===== src/rtl/core_issue_ctrl_pkg.sv =====
// Shared encodings for the issue controller: opcodes, writeback classes,
// FSM state encodings and register-use decode helpers.
package core_issue_ctrl_pkg;

  localparam logic [6:0] OPCODE_R      = 7'b0110011;
  localparam logic [6:0] OPCODE_I_ALU  = 7'b0010011;
  localparam logic [6:0] OPCODE_I_LOAD = 7'b0000011;
  localparam logic [6:0] OPCODE_S      = 7'b0100011;
  localparam logic [6:0] OPCODE_B      = 7'b1100011;
  localparam logic [6:0] OPCODE_JAL    = 7'b1101111;
  localparam logic [6:0] OPCODE_JALR   = 7'b1100111;
  localparam logic [6:0] OPCODE_LUI    = 7'b0110111;
  localparam logic [6:0] OPCODE_AUIPC  = 7'b0010111;

  localparam logic [3:0] WB_CODE_NONE = 4'd0;
  localparam logic [3:0] WB_CODE_ALU  = 4'd1;
  localparam logic [3:0] WB_CODE_LOAD = 4'd2;
  localparam logic [3:0] WB_CODE_PC   = 4'd3;

  localparam logic ISSUE_S_ISSUE   = 1'b0;
  localparam logic ISSUE_S_CF_WAIT = 1'b1;

  typedef enum logic {
    S_ISSUE   = ISSUE_S_ISSUE,
    S_CF_WAIT = ISSUE_S_CF_WAIT
  } issue_state_t;

  // Returns {uses_rs2, uses_rs1}; unknown opcodes read no registers.
  function automatic logic [1:0] src_use(input logic [6:0] op);
    case (op)
      OPCODE_R, OPCODE_S, OPCODE_B:             src_use = 2'b11;
      OPCODE_I_ALU, OPCODE_I_LOAD, OPCODE_JALR: src_use = 2'b01;
      default:                                  src_use = 2'b00;
    endcase
  endfunction

  function automatic logic is_cf(input logic [6:0] op);
    is_cf = (op == OPCODE_B) || (op == OPCODE_JAL) || (op == OPCODE_JALR);
  endfunction

endpackage


===== src/rtl/core_issue_ctrl_scoreboard.sv =====
// Register busy scoreboard: per-register pending-write bits, outstanding
// write counter and a sticky error for retiring a register that is not busy.
module core_scoreboard
  #(
    parameter int MAX_OUTSTANDING = 4,
    parameter int CNT_W           = $clog2(MAX_OUTSTANDING + 1)
  )
  (
    input  logic             clk,
    input  logic             rst_n,
    input  logic             set_en,
    input  logic [4:0]       set_addr,
    input  logic             clr_en,
    input  logic [4:0]       clr_addr,
    input  logic [4:0]       look_addr1,
    input  logic [4:0]       look_addr2,
    input  logic [4:0]       look_addr3,
    output logic             busy1,
    output logic             busy2,
    output logic             busy3,
    output logic [CNT_W-1:0] cnt,
    output logic             err
  );

  logic [31:0]      busy_reg;
  logic [31:0]      busy_next;
  logic [CNT_W-1:0] cnt_reg;
  logic             err_reg;
  logic             set_ok;
  logic             clr_ok;
  logic             clr_bad;

  assign set_ok  = set_en && (set_addr != 5'd0);
  assign clr_ok  = clr_en && (clr_addr != 5'd0) && busy_reg[clr_addr];
  assign clr_bad = clr_en && (clr_addr != 5'd0) && !busy_reg[clr_addr];

  // Set wins over a clear of the same bit in the same cycle.
  for (genvar gi = 0; gi < 32; gi++) begin : g_busy
    assign busy_next[gi] = (set_ok && (set_addr == 5'(gi))) ||
                           (busy_reg[gi] && !(clr_ok && (clr_addr == 5'(gi))));
  end

  always_ff @(posedge clk or negedge rst_n) begin
    if (!rst_n) begin
      busy_reg <= '0;
      cnt_reg  <= '0;
      err_reg  <= 1'b0;
    end else begin
      busy_reg <= busy_next;
      if (set_ok && !clr_ok)
        cnt_reg <= cnt_reg + CNT_W'(1);
      else if (clr_ok && !set_ok)
        cnt_reg <= cnt_reg - CNT_W'(1);
      if (clr_bad)
        err_reg <= 1'b1;
    end
  end

  assign busy1 = busy_reg[look_addr1];
  assign busy2 = busy_reg[look_addr2];
  assign busy3 = busy_reg[look_addr3];
  assign cnt   = cnt_reg;
  assign err   = err_reg;

endmodule


===== src/rtl/core_issue_ctrl.sv =====
// Issue controller: hazard-gated valid/ready acceptance from decode into a
// one-entry registered slot toward execute, with control-flow stall state.
module core_issue_ctrl
  import core_issue_ctrl_pkg::*;
  #(
    parameter int MAX_OUTSTANDING = 4,
    parameter int CNT_W           = $clog2(MAX_OUTSTANDING + 1)
  )
  (
    input  logic       CLK,
    input  logic       NRST,
    input  logic       ID_VALID,
    output logic       ID_READY,
    input  logic [6:0] ID_OPCODE,
    input  logic [4:0] ID_ARADDR1,
    input  logic [4:0] ID_ARADDR2,
    input  logic [4:0] ID_AWADDR,
    input  logic       ID_AWVALID,
    input  logic [3:0] ID_WB_CODE,
    output logic       EX_VALID,
    input  logic       EX_READY,
    output logic [6:0] EX_OPCODE,
    output logic [4:0] EX_AWADDR,
    output logic       EX_AWVALID,
    output logic [3:0] EX_WB_CODE,
    input  logic       WB_VALID,
    input  logic [4:0] WB_AWADDR,
    input  logic       CF_RESOLVE,
    input  logic       FLUSH,
    output logic       SB_ERR
  );

  issue_state_t     state_reg, state_next;
  logic             ex_valid_reg;
  logic [6:0]       ex_opcode_reg;
  logic [4:0]       ex_awaddr_reg;
  logic             ex_awvalid_reg;
  logic [3:0]       ex_wb_code_reg;
  logic [1:0]       use_src;
  logic             busy_rs1, busy_rs2, busy_rd;
  logic [CNT_W-1:0] sb_cnt;
  logic             haz_rs1, haz_rs2, waw;
  logic             issue, handoff;

  assign use_src = src_use(ID_OPCODE);

  // A retire in the same cycle bypasses the source busy bit, never the slot.
  assign haz_rs1 = use_src[0] && (ID_ARADDR1 != 5'd0) &&
                   ((busy_rs1 && !(WB_VALID && WB_AWADDR == ID_ARADDR1)) ||
                    (ex_valid_reg && ex_awvalid_reg && ex_awaddr_reg == ID_ARADDR1));
  assign haz_rs2 = use_src[1] && (ID_ARADDR2 != 5'd0) &&
                   ((busy_rs2 && !(WB_VALID && WB_AWADDR == ID_ARADDR2)) ||
                    (ex_valid_reg && ex_awvalid_reg && ex_awaddr_reg == ID_ARADDR2));
  assign waw     = ID_AWVALID && (ID_AWADDR != 5'd0) &&
                   (busy_rd || (ex_valid_reg && ex_awvalid_reg && ex_awaddr_reg == ID_AWADDR));

  assign ID_READY = NRST && (state_reg == S_ISSUE) && !FLUSH && !haz_rs1 && !haz_rs2 &&
                    !waw && (sb_cnt < CNT_W'(MAX_OUTSTANDING)) &&
                    (!ex_valid_reg || EX_READY);
  assign issue    = ID_VALID && ID_READY;
  assign handoff  = ex_valid_reg && EX_READY && !FLUSH;

  core_scoreboard #(
    .MAX_OUTSTANDING(MAX_OUTSTANDING),
    .CNT_W          (CNT_W)
  ) u_sb (
    .clk       (CLK),
    .rst_n     (NRST),
    .set_en    (handoff && ex_awvalid_reg),
    .set_addr  (ex_awaddr_reg),
    .clr_en    (WB_VALID),
    .clr_addr  (WB_AWADDR),
    .look_addr1(ID_ARADDR1),
    .look_addr2(ID_ARADDR2),
    .look_addr3(ID_AWADDR),
    .busy1     (busy_rs1),
    .busy2     (busy_rs2),
    .busy3     (busy_rd),
    .cnt       (sb_cnt),
    .err       (SB_ERR)
  );

  always_ff @(posedge CLK or negedge NRST) begin
    if (!NRST) begin
      state_reg      <= S_ISSUE;
      ex_valid_reg   <= 1'b0;
      ex_opcode_reg  <= '0;
      ex_awaddr_reg  <= '0;
      ex_awvalid_reg <= 1'b0;
      ex_wb_code_reg <= '0;
    end else begin
      state_reg <= state_next;
      if (FLUSH) begin
        ex_valid_reg <= 1'b0;
      end else if (issue) begin
        ex_valid_reg   <= 1'b1;
        ex_opcode_reg  <= ID_OPCODE;
        ex_awaddr_reg  <= ID_AWADDR;
        ex_awvalid_reg <= ID_AWVALID;
        ex_wb_code_reg <= ID_WB_CODE;
      end else if (handoff) begin
        ex_valid_reg <= 1'b0;
      end
    end
  end

  always_comb begin
    state_next = state_reg;
    if (FLUSH) begin
      state_next = S_ISSUE;
    end else begin
      case (state_reg)
        S_ISSUE:   if (issue && is_cf(ID_OPCODE)) state_next = S_CF_WAIT;
        S_CF_WAIT: if (CF_RESOLVE) state_next = S_ISSUE;
        default:   state_next = S_ISSUE;
      endcase
    end
  end

  assign EX_VALID   = ex_valid_reg;
  assign EX_OPCODE  = ex_opcode_reg;
  assign EX_AWADDR  = ex_awaddr_reg;
  assign EX_AWVALID = ex_awvalid_reg;
  assign EX_WB_CODE = ex_wb_code_reg;

endmodule


===== config.mk =====
export PLATFORM = asap7
export DESIGN_NAME = core_issue_ctrl
export DESIGN_NICKNAME = d
export VERILOG_FILES = /design/src/rtl/core_issue_ctrl_pkg.sv /design/src/rtl/core_issue_ctrl_scoreboard.sv /design/src/rtl/core_issue_ctrl.sv
export SDC_FILE = /design/constraint.sdc
export NUM_CORES = 1
export LEC_CHECK = 0
export ABC_AREA = 0
export BUFFER_PORTS_ARGS = -buffer_cell BUFx3_ASAP7_75t_R
export CAP_MARGIN = 15
export CORE_ASPECT_RATIO = 1.25
export CORE_MARGIN = 0.75
export CORE_UTILIZATION = 45
export CORNER = BC
export CTS_CLUSTER_DIAMETER = 20
export DETAILED_ROUTE_END_ITERATION = 8
export GPL_TIMING_DRIVEN = 1
export PLACE_DENSITY_LB_ADDON = 0.05
export SYNTH_ARGS = -nofsm -noshare
export SYNTH_HDL_FRONTEND = slang
export SYNTH_SLANG_ARGS = --single-unit

===== constraint.sdc =====
# times in ps, capacitances in fF
create_clock -name CLK -period 350 [get_ports CLK]
set_input_delay 70 -clock CLK [delete_from_list [all_inputs] [get_ports CLK]]
set_output_delay 70 -clock CLK [all_outputs]
set_load 1 [all_outputs]

==> results of run 1 <==
[Yosys cell counts]
cell,count
AND2x2,14
AND3x1,28
AND4x1,5
AND5x1,1
AO21x1,43
AO221x1,2
AO22x1,1
AO32x1,2
AO33x2,2
AOI21x1,11
AOI221x1,1
BUFx12f,1
BUFx2,21
BUFx3,11
BUFx4f,3
BUFx6f,8
DFFASRHQNx1,54
FAx1,1
INVx1,66
INVx2,2
NAND2x1,75
NOR2x1,15
NOR2x2,1
OA211x2,54
OA21x2,47
OA222x2,2
OAI21x1,15
OAI22x1,3
OR2x2,2
OR3x1,45
OR4x1,11
OR5x1,3
TIEHIx1,1
XNOR2x2,2
XOR2x2,18
[cells by family (layout without fill, tap and decap cells)]
family	after synthesis	in the layout	share of synthesized area (%)
buf+inv	112	150	10.6
compound gates	183	183	28.8
other cells	1	54	0.0635
xor+xnor	20	20	4.65
flops	54	54	29.7
fa+ha+maj	1	1	0.296
simple gates	200	200	26.0
[per-stage QoR]
| stage | instances | setup slack [ps] | instance area (um^2) | power (mW) |
|---|---|---|---|---|
| finish | 764 | 13.0 | 77.2 | 1.12 |
| global route | 764 | 10.4 | 77.2 | 1.16 |
| CTS | 764 | 18.7 | 77.2 | 1.12 |
| detailed placement | 756 | 10.9 | 76.4 | 1.01 |
| global placement | 756 | 15.1 | 76.4 | 1.00 |
| floorplan | 624 | 26.1 | 71.3 | 0.869 |
[layout by cell type (no fill, tap or decap), drive strengths merged, types with 5 or more instances in the layout]
| master | instances |
|---|---|
| AND4 | 5 |
| OR4 | 11 |
| TIEHI | 54 |
| BUF | 80 |
| NAND2 | 75 |
| INV | 70 |
| NOR2 | 16 |
| OAI21 | 15 |
| OA21 | 47 |
| XOR2 | 18 |
| AND3 | 28 |
| DFFASRHQN | 54 |
| OR3 | 45 |
| AND2 | 14 |
| OA211 | 54 |
| AO21 | 43 |
| AOI21 | 11 |
[power groups by stage]
stage	logic, mW	registers [mW]	clock network [mW]
5_1_grt	0.596	0.439	0.129
4_1_cts	0.570	0.432	0.122
2_1_floorplan	0.467	0.402	0
3_5_place_dp	0.568	0.439	0
6_report	0.572	0.432	0.120
3_3_place_gp	0.565	0.438	0
[critical path: stages]
cell	delay (ps)
BUFx3	23
INVx1	19
OA211x2	32
OR3x1	20
OA211x2	26
OR3x1	24
NAND2x1	12
NAND2x1	8
NOR2x1	9
BUFx3	13
[cell type report]
class,count,area [um^2]
Inverter,68,3.00
Sequential cell,54,20.5
Timing Repair Buffer,74,6.47
Multi-Input combinational cell,404,41.1
Clock inverter,2,0.160
Tap cell,102,2.97
Clock buffer,6,0.583
Fill cell,867,74.5
Tie cell,54,2.36
[worst min path at each step]
stage,endpoint,slack (ps),depth (start not counted)
2_1_floorplan,u_sb.busy_reg[1],37,1
3_3_place_gp,u_sb.busy_reg[2],39,1
3_5_place_dp,u_sb.busy_reg[2],39,1
4_1_cts,state_reg,39,3
5_1_grt,state_reg,38,3
6_report,u_sb.busy_reg[2],40,1
[metal layers]
metal | wire length (um) | global-route usage [%] | vias to the layer above
M7 | 0 | 0 | -
M4 | 110 | 1.78 | 48
M2 | 673 | 24.4 | 3208
M3 | 1020 | 27.4 | 307
M5 | 55 | 2.83 | 0
M1 | - | - | 2103
M6 | 0 | 0 | 0
==> reports/qor.yml, run 1 <==
crit_path_end: "ID_READY"
cp.required_ps: 280
p_int_uw: 677
tightest_slew_ps: 139
initial_core_util_pct: 45.4
groute.usage.overall_pct: 11.8
ys_top_cells_by_area: "DFFASRHQNx1 30%, NAND2x1 9.5%, OA211x2 9.1%"
combPwrFrac_pct: 50.9
cp-start-kind: "primary input"
setup_viol: 0
synth_top_cell_by_area: "DFFASRHQNx1"
ir_worst_vdd_mv: 7.55
numCtsBuffers: 5
cts_tree: "done"
ys_ff_latch: 54
power_frac_seq_pct: 38.5
fp.coreArea_um2: 152
drive_above_1_share_pct: 34.1
cts_setup_buffers: 0
hp-class: "register to register"
timing.rr.start: "EX_AWADDR[0]"
pwr-share-clk_pct: 10.6
wl_mm: 1.86
max_freq_mhz: 2970
worstSkewPairLatency_ps: 46
powerDensity_nw_per_um2: 14600
max-clock-path-buffers: 2
postSynthCellCount: 571
clock_sinks: 54
yosysSeqAreaShare_pct: 29.7
fin_crit_ps: 337
antennaDiodeCount: 0
overflow: 0
htreeDepth: 2
hpwlAfterDp_mm: 1.45
slew_viol_final: 0
placementRows: 51
fp.dieW_um: 12.6
r2r_slack_ps: 58
crit_fanout: 22
first_pass_iters: 4
finClkSkew_ps: 3.52
rsz0062_at_grt: "false"
design.die.area_um2: 193
cts_root_buffer: "BUFx4"
clk_pin_slew_ps: 24
setup-tns-final_ps: 0
grt_first_pass_wirelength_mm: 2.82
largest_register_ffs: 31
ctsHoldBuffers: 0
utilization_pct: 50.9
cp-startpoint: "ID_ARADDR1[1]"
synth.avg_cell_area_um2: 0.121
p_leak_nw: 42.3
via_count: 5666
drc: 0
end_kind: "output pin"
net-switching-power_uw: 446
finalCritPeriodShare_pct: 96.3
drt-initial-drc-count: 171
grt_max_degree: 55
status: "complete, no violations"
die_h_um: 15.3
hold_viol: 0
maxCapViolCount: 0
hp-start: "u_sb.busy_reg[2]"
post_drt_via_cell_ratio: 7.42
place_congestion: 0.599
nets: 701
yosysWarnings: 1
synth.top_cell.area_share_pct: 29.7
port_buffers: 58
ys_types: 35
cp.arrival_ps: 267
grt_pass1_vias: 5198
drtAntennaViolNets: 0
critPathKind: "primary input to output pin"
netSwitchingFraction_pct: 39.7
area_growth_pct: 12.0
syn_area_um2: 68.9
ioPinCount: 59
relSlewSlack_pct: 56.6
reg2reg_depth: 7
whs_ps: 39.6
routedWlPerCell_um: 2.43
cts-resized-gates: 0
r2r_end: "u_sb.busy_reg[27]"
Note: power is estimated with default switching activity, not from simulation.
==> run 2, diff against run 1 <==
REMOVE_ABC_BUFFERS = 1   (was default)
==> run 2 against run 1 <==
Routed wire length shrank 1.1%. Cell count decreased by 0.13%. Sequential power up 3%. Clock skew rose by 1.4 ps. Sequential cell count unchanged. Combinational power fell by 1%. Worst setup slack improved by 0.92 ps. Via count increased by 0.67%. Global-route usage is 0.26 points lower. Clock power up 4%. Sequential share of layout area is 0.080 points lower.
==> reports/qor.yml, run 2 (synthesis results as in run 1) <==
utilization_pct: 51.0  # +0.15 points
min_path_cells: 3  # +2
p_leak_nw: 42.2  # about the same
cp-start-kind: "register"
fp.dieW_um: 12.6  # unchanged
cp_slowest_cell: "DFFASRHQNx1"
setup-tns-final_ps: 0  # unchanged
wl_mm: 1.84  # -1.1%
placementRows: 51  # unchanged
ioPinCount: 59  # unchanged
grt_pass1_vias: 5166  # -0.62%
grt_max_degree: 55  # unchanged
cts_root_buffer: "BUFx4"
design.die.area_um2: 193  # unchanged
fp.coreArea_um2: 152  # unchanged
r2r_end: "u_sb.cnt[2]"
crit_fanout: 5  # -77%
antennaDiodeCount: 0  # unchanged
cp.arrival_ps: 266  # about the same
relSlewSlack_pct: 43.9  # -13 points
cp_cell_sequence: "NAND2x1 -> OA211x2 -> OA21x2 -> OR4x1 -> OA211x2 -> AO32x1 -> NOR2x1 -> BUFx3"
rsz0062_at_grt: "false"
setup_viol: 0  # unchanged
cp.buffers_inverters: 1  # -2
max_freq_mhz: 2980  # +0.27%
clk_pin_slew_ps: 26  # +3 ps
whs_ps: 39.3  # -0.296 ps
drtAntennaViolNets: 0  # unchanged
netSwitchingFraction_pct: 40.0  # +0.29 points
finClkSkew_ps: 4.91  # +1.38 ps
place_congestion: 0.615  # +2.7%
drt-initial-drc-count: 132  # -23%
worstSkewPairLatency_ps: 47  # +2 ps
p_int_uw: 680  # +0.41%
reg2reg_depth: 10  # +3
routedWlPerCell_um: 2.41  # -0.95%
drc: 0  # unchanged
final_cells: 763  # -0.13%
port_buffers: 58  # unchanged
nets: 700  # -0.14%
cp-startpoint: "u_sb.busy_reg[18]"
crit_path_frequent_cell: "OA211x2"
maxCapViolCount: 0  # unchanged
hpwlAfterDp_mm: 1.44  # -0.92%
numCtsBuffers: 5  # unchanged
layout_common_cells: "75 x NAND2x1, 72 x BUFx3, 66 x INVx1"
cpPeakStageDelay_ps: 64  # +31 ps
ir_worst_vdd_mv: 4.89  # -35%
area_growth_pct: 12.3
hp-start: "CF_RESOLVE"
clock_sinks: 54  # unchanged
power_frac_seq_pct: 39.1  # +0.6 points
layout_commonest_cell: "NAND2x1"
overflow: 0  # unchanged
min_to: "state_reg"
placedCellCount: 753  # -0.40%
net-switching-power_uw: 454  # +1.6%
largest_register_ffs: 31  # unchanged
cts_tree: "done"
slew_viol_final: 0  # unchanged
initial_core_util_pct: 45.4  # unchanged
die_h_um: 15.3  # unchanged
tightest_slew_ps: 180  # +40.7 ps
htreeDepth: 2  # unchanged
hold_viol: 0  # unchanged
finalCritPeriodShare_pct: 96.0  # -0.26 points
post_drt_via_cell_ratio: 7.48  # +0.80%
grt_first_pass_wirelength_mm: 2.78  # -1.4%
cp.required_ps: 280  # about the same
status: "complete, no violations"
critPathKind: "register to output pin"
timing.rr.start: "EX_AWADDR[0]"
hp-class: "primary input to register"
fin_crit_ps: 336  # -0.915 ps
drive_above_1_share_pct: 34.0  # -0.10 points
ctsHoldBuffers: 0  # unchanged
groute.usage.overall_pct: 11.5  # -0.26 points
pwr-share-clk_pct: 11.0  # +0.4 points
first_pass_iters: 4  # unchanged
r2r_slack_ps: 41  # -16 ps
fin_total_pwr_mw: 1.13  # +0.90%
path_delay_family: "compound AO/OA/AOI/OAI gates"
via_count: 5704  # +0.67%
max-clock-path-buffers: 2  # unchanged
end_kind: "output pin"
powerDensity_nw_per_um2: 14700  # +0.60%
combPwrFrac_pct: 49.8  # -1.1 points
-- run 2: metrics by stage --
| stage | area, um^2 | setup WS (ps) |
|---|---|---|
| after global placement | 76.2 | 15.2 |
| after global routing | 77.4 | 5.56 |
| after floorplan | 67.0 | 38.4 |
| after CTS | 77.2 | 3.52 |
| after detailed placement | 76.2 | 10.5 |
| final | 77.4 | 13.9 |
-- run 2: worst max-delay path by stage --
stage	end	slack (ps)	depth (start not counted)
after detailed placement	u_sb.cnt[2]	11	13
after CTS	ID_READY	4	8
after global routing	ID_READY	6	8
final	ID_READY	14	8
after floorplan	ID_READY	38	7
after global placement	u_sb.cnt[2]	15	13
-- run 2: what timing repair did --
item                       CTS  global route
setup buffers                0             2
setup endpoints to repair    0             1
resized for setup            0             0
-- run 2: power by group through the flow --
| stage | clock (mW) | combinational [mW] | sequential [mW] |
|---|---|---|---|
| after floorplan | 0 | 0.388 | 0.434 |
| after global placement | 0 | 0.548 | 0.454 |
| after detailed placement | 0 | 0.552 | 0.454 |
| after CTS | 0.127 | 0.554 | 0.447 |
| after global routing | 0.134 | 0.590 | 0.449 |
| final | 0.125 | 0.565 | 0.443 |
-- run 2: cell type report --
class / count / area (um^2)
fill: 897 / 74.3
multi-input combinational: 404 / 41.1
sequential: 54 / 20.5
timing repair buffer: 73 / 6.44
inverter: 68 / 3.00
tap: 102 / 2.97
tie: 54 / 2.36
clock buffer: 5 / 0.510
clock inverter: 3 / 0.496
-- run 2: metal layers --
metal,GRT usage (%),wire (um)
M2,25.4,669
M3,26.1,1000
M4,1.64,130
M5,2.15,37
M6,0,0
M7,0,0
-- run 2: worst register-to-register path: cells and delay by family, from the launching register on --
kind / cells / stage delay, ps
simple gates: 6 / 154
flops: 1 / 79
compound gates: 2 / 27
fa+ha+maj: 1 / 26
buf+inv: 1 / 12
==> run 3, diff against run 2 <==
CORE_UTILIZATION = 54   (was 45)
CTS_CLUSTER_SIZE = 25   (was default)
RECOVER_POWER = 25   (was default)
==> run 3 against run 2 <==
Sequential power about the same. Critical path depth shrank 1. Cell area decreased by 0.98%. Non-clock buffer count shrank 2. Power fell by 1.7%. Via count about the same. Combinational power shrank 1%. First-iteration DRC count increased by 17%. Critical path type unchanged. Largest power group unchanged.
==> reports/qor.yml, run 3 (synthesis results as in run 1) <==
setup_viol: 0  # unchanged
setup_ws_ps: 8.39  # -5.56 ps
placementRows: 46  # -9.8%
cts_tree: "done"
wl_mm: 1.76  # -4.0%
first_pass_iters: 4  # unchanged
drc: 0  # unchanged
cts_root_buffer: "BUFx4"
die_h_um: 14.1  # -7.9%
post_drt_via_cell_ratio: 7.60  # +1.7%
max_freq_mhz: 2930  # -1.6%
largest_register_ffs: 31  # unchanged
r2r_slack_ps: 48  # +6 ps
cp_cell_sequence: "INVx1 -> OA222x2 -> AND4x1 -> OR5x1 -> AO32x1 -> NOR2x1 -> BUFx3"
groute.usage.overall_pct: 13.2  # +1.6 points
status: "complete, no violations"
path_delay_family: "flip-flops"
via_count: 5708  # +0.070%
p_leak_nw: 42.1  # -0.37%
drtAntennaViolNets: 0  # unchanged
min_path_cells: 3  # unchanged
initial_core_util_pct: 55.0  # +9.5 points
ir_worst_vdd_mv: 4.74  # -3.2%
overflow: 0  # unchanged
drive_above_1_share_pct: 33.8  # -0.20 points
hp-class: "primary input to register"
drt-initial-drc-count: 155  # +17%
rsz0062_at_grt: "false"
cp.required_ps: 280  # about the same
grt_first_pass_wirelength_mm: 2.71  # -2.7%
grt_max_degree: 55  # unchanged
nets: 698  # -0.29%
hpwlAfterDp_mm: 1.37  # -4.5%
cp.buffers_inverters: 2  # +1
hold_viol: 0  # unchanged
wl_m2_um: 597  # -11%
area_growth_pct: 11.2
ioPinCount: 59  # unchanged
layout_common_cells: "75 x NAND2x1, 68 x BUFx3, 66 x INVx1"
relSlewSlack_pct: 43.8  # -0.062 points
design.die.area_um2: 164  # -15%
tightest_slew_ps: 180  # +0.198 ps
place_congestion: 0.607  # -1.3%
max-clock-path-buffers: 2  # unchanged
cp.depth: 7  # -1
crit_fanout: 8  # +3
cp-start-kind: "register"
cp.arrival_ps: 272  # +6 ps
slew_viol_final: 0  # unchanged
top_layer: "M5"
htreeDepth: 2  # unchanged
powerDensity_nw_per_um2: 14500  # -0.69%
place_ws_ps: 19.5  # +8.95 ps
critPathKind: "register to output pin"
finalCritPeriodShare_pct: 97.6  # +1.6 points
cp_slowest_cell: "DFFASRHQNx1"
cts-resized-gates: 0  # unchanged
end_kind: "output pin"
maxCapViolCount: 0  # unchanged
fp.coreArea_um2: 125  # -17%
wl_m3_um: 927  # -7.3%
fp.dieW_um: 11.6  # -7.7%
grt_pass1_vias: 5156  # -0.19%
layout_commonest_cell: "NAND2x1"
port_buffers: 58  # unchanged
fin_crit_ps: 342  # +5.56 ps
worstSkewPairLatency_ps: 45  # -2 ps
numCtsBuffers: 5  # unchanged
clk_pin_slew_ps: 24  # -2 ps
clock_sinks: 54  # unchanged
setup-tns-final_ps: 0  # unchanged
finClkSkew_ps: 4.04  # -0.862 ps
cts_setup_buffers: 0  # unchanged
routedWlPerCell_um: 2.35  # -2.5%
ctsHoldBuffers: 0  # unchanged
cpPeakStageDelay_ps: 64  # about the same
antennaDiodeCount: 0  # unchanged
dr_wl_m4_um: 189  # +45%
reg2reg_depth: 8  # -2
-- run 3: layout make-up --
type                            count  area [um^2]
Tie cell                           54         2.36
Tap cell                           92         2.68
Sequential cell                    54         20.5
Clock buffer                        6        0.583
Fill cell                         759         48.8
Multi-Input combinational cell    404         41.1
Inverter                           68         3.00
Timing Repair Buffer               71         6.24
Clock inverter                      2        0.160
-- run 3: stage by stage --
stage          power [mW]  instances  area (um^2)  util, %  hold WS [ps]
6_report             1.12        751         76.6     61.1          38.9
5_1_grt              1.15        751         76.6     61.1          37.9
4_1_cts              1.11        751         76.7     61.1          39.1
3_5_place_dp        0.999        743         75.9     60.5          39.5
3_3_place_gp        0.994        743         75.9     60.5          39.1
2_1_floorplan       0.822        580         67.0        -          37.5
-- run 3: worst register-to-register path, delay by kind of cell, from the launching register on --
| kind | cells | stage delay, ps |
|---|---|---|
| buffers and inverters | 2 | 60 |
| DFF | 1 | 64 |
| and+or+nand+nor | 3 | 80 |
| AOI/OAI and AO/OA | 3 | 88 |
-- run 3: routing by layer --
layer / track usage (%) / vias to the layer above
M5: 2.76 / 0
M1: - / 2097
M6: 0 / 0
M4: 2.52 / 49
M7: 0 / -
M3: 28.9 / 468
M2: 29.4 / 3094
-- run 3: worst paths after layout --
| check | start | endpoint |
|---|---|---|
| worst min-delay path | CF_RESOLVE | state_reg |
| worst max-delay path | EX_AWADDR[2] | ID_READY |
| max in group asynchronous | NRST | u_sb.busy_reg[4] |
| worst max register to register | EX_AWADDR[2] | EX_AWVALID |
| min in group asynchronous | NRST | EX_OPCODE[2] |
| worst min register to register | u_sb.busy_reg[1] | u_sb.busy_reg[1] |
-- run 3: where the power goes --
group / switching [mW] / leakage (nW) / internal [mW] / total, mW
combinational: 0.257 / 35.0 / 0.300 / 0.557
sequential: 0.106 / 6.54 / 0.333 / 0.440
clock: 0.0773 / 0.538 / 0.0417 / 0.119
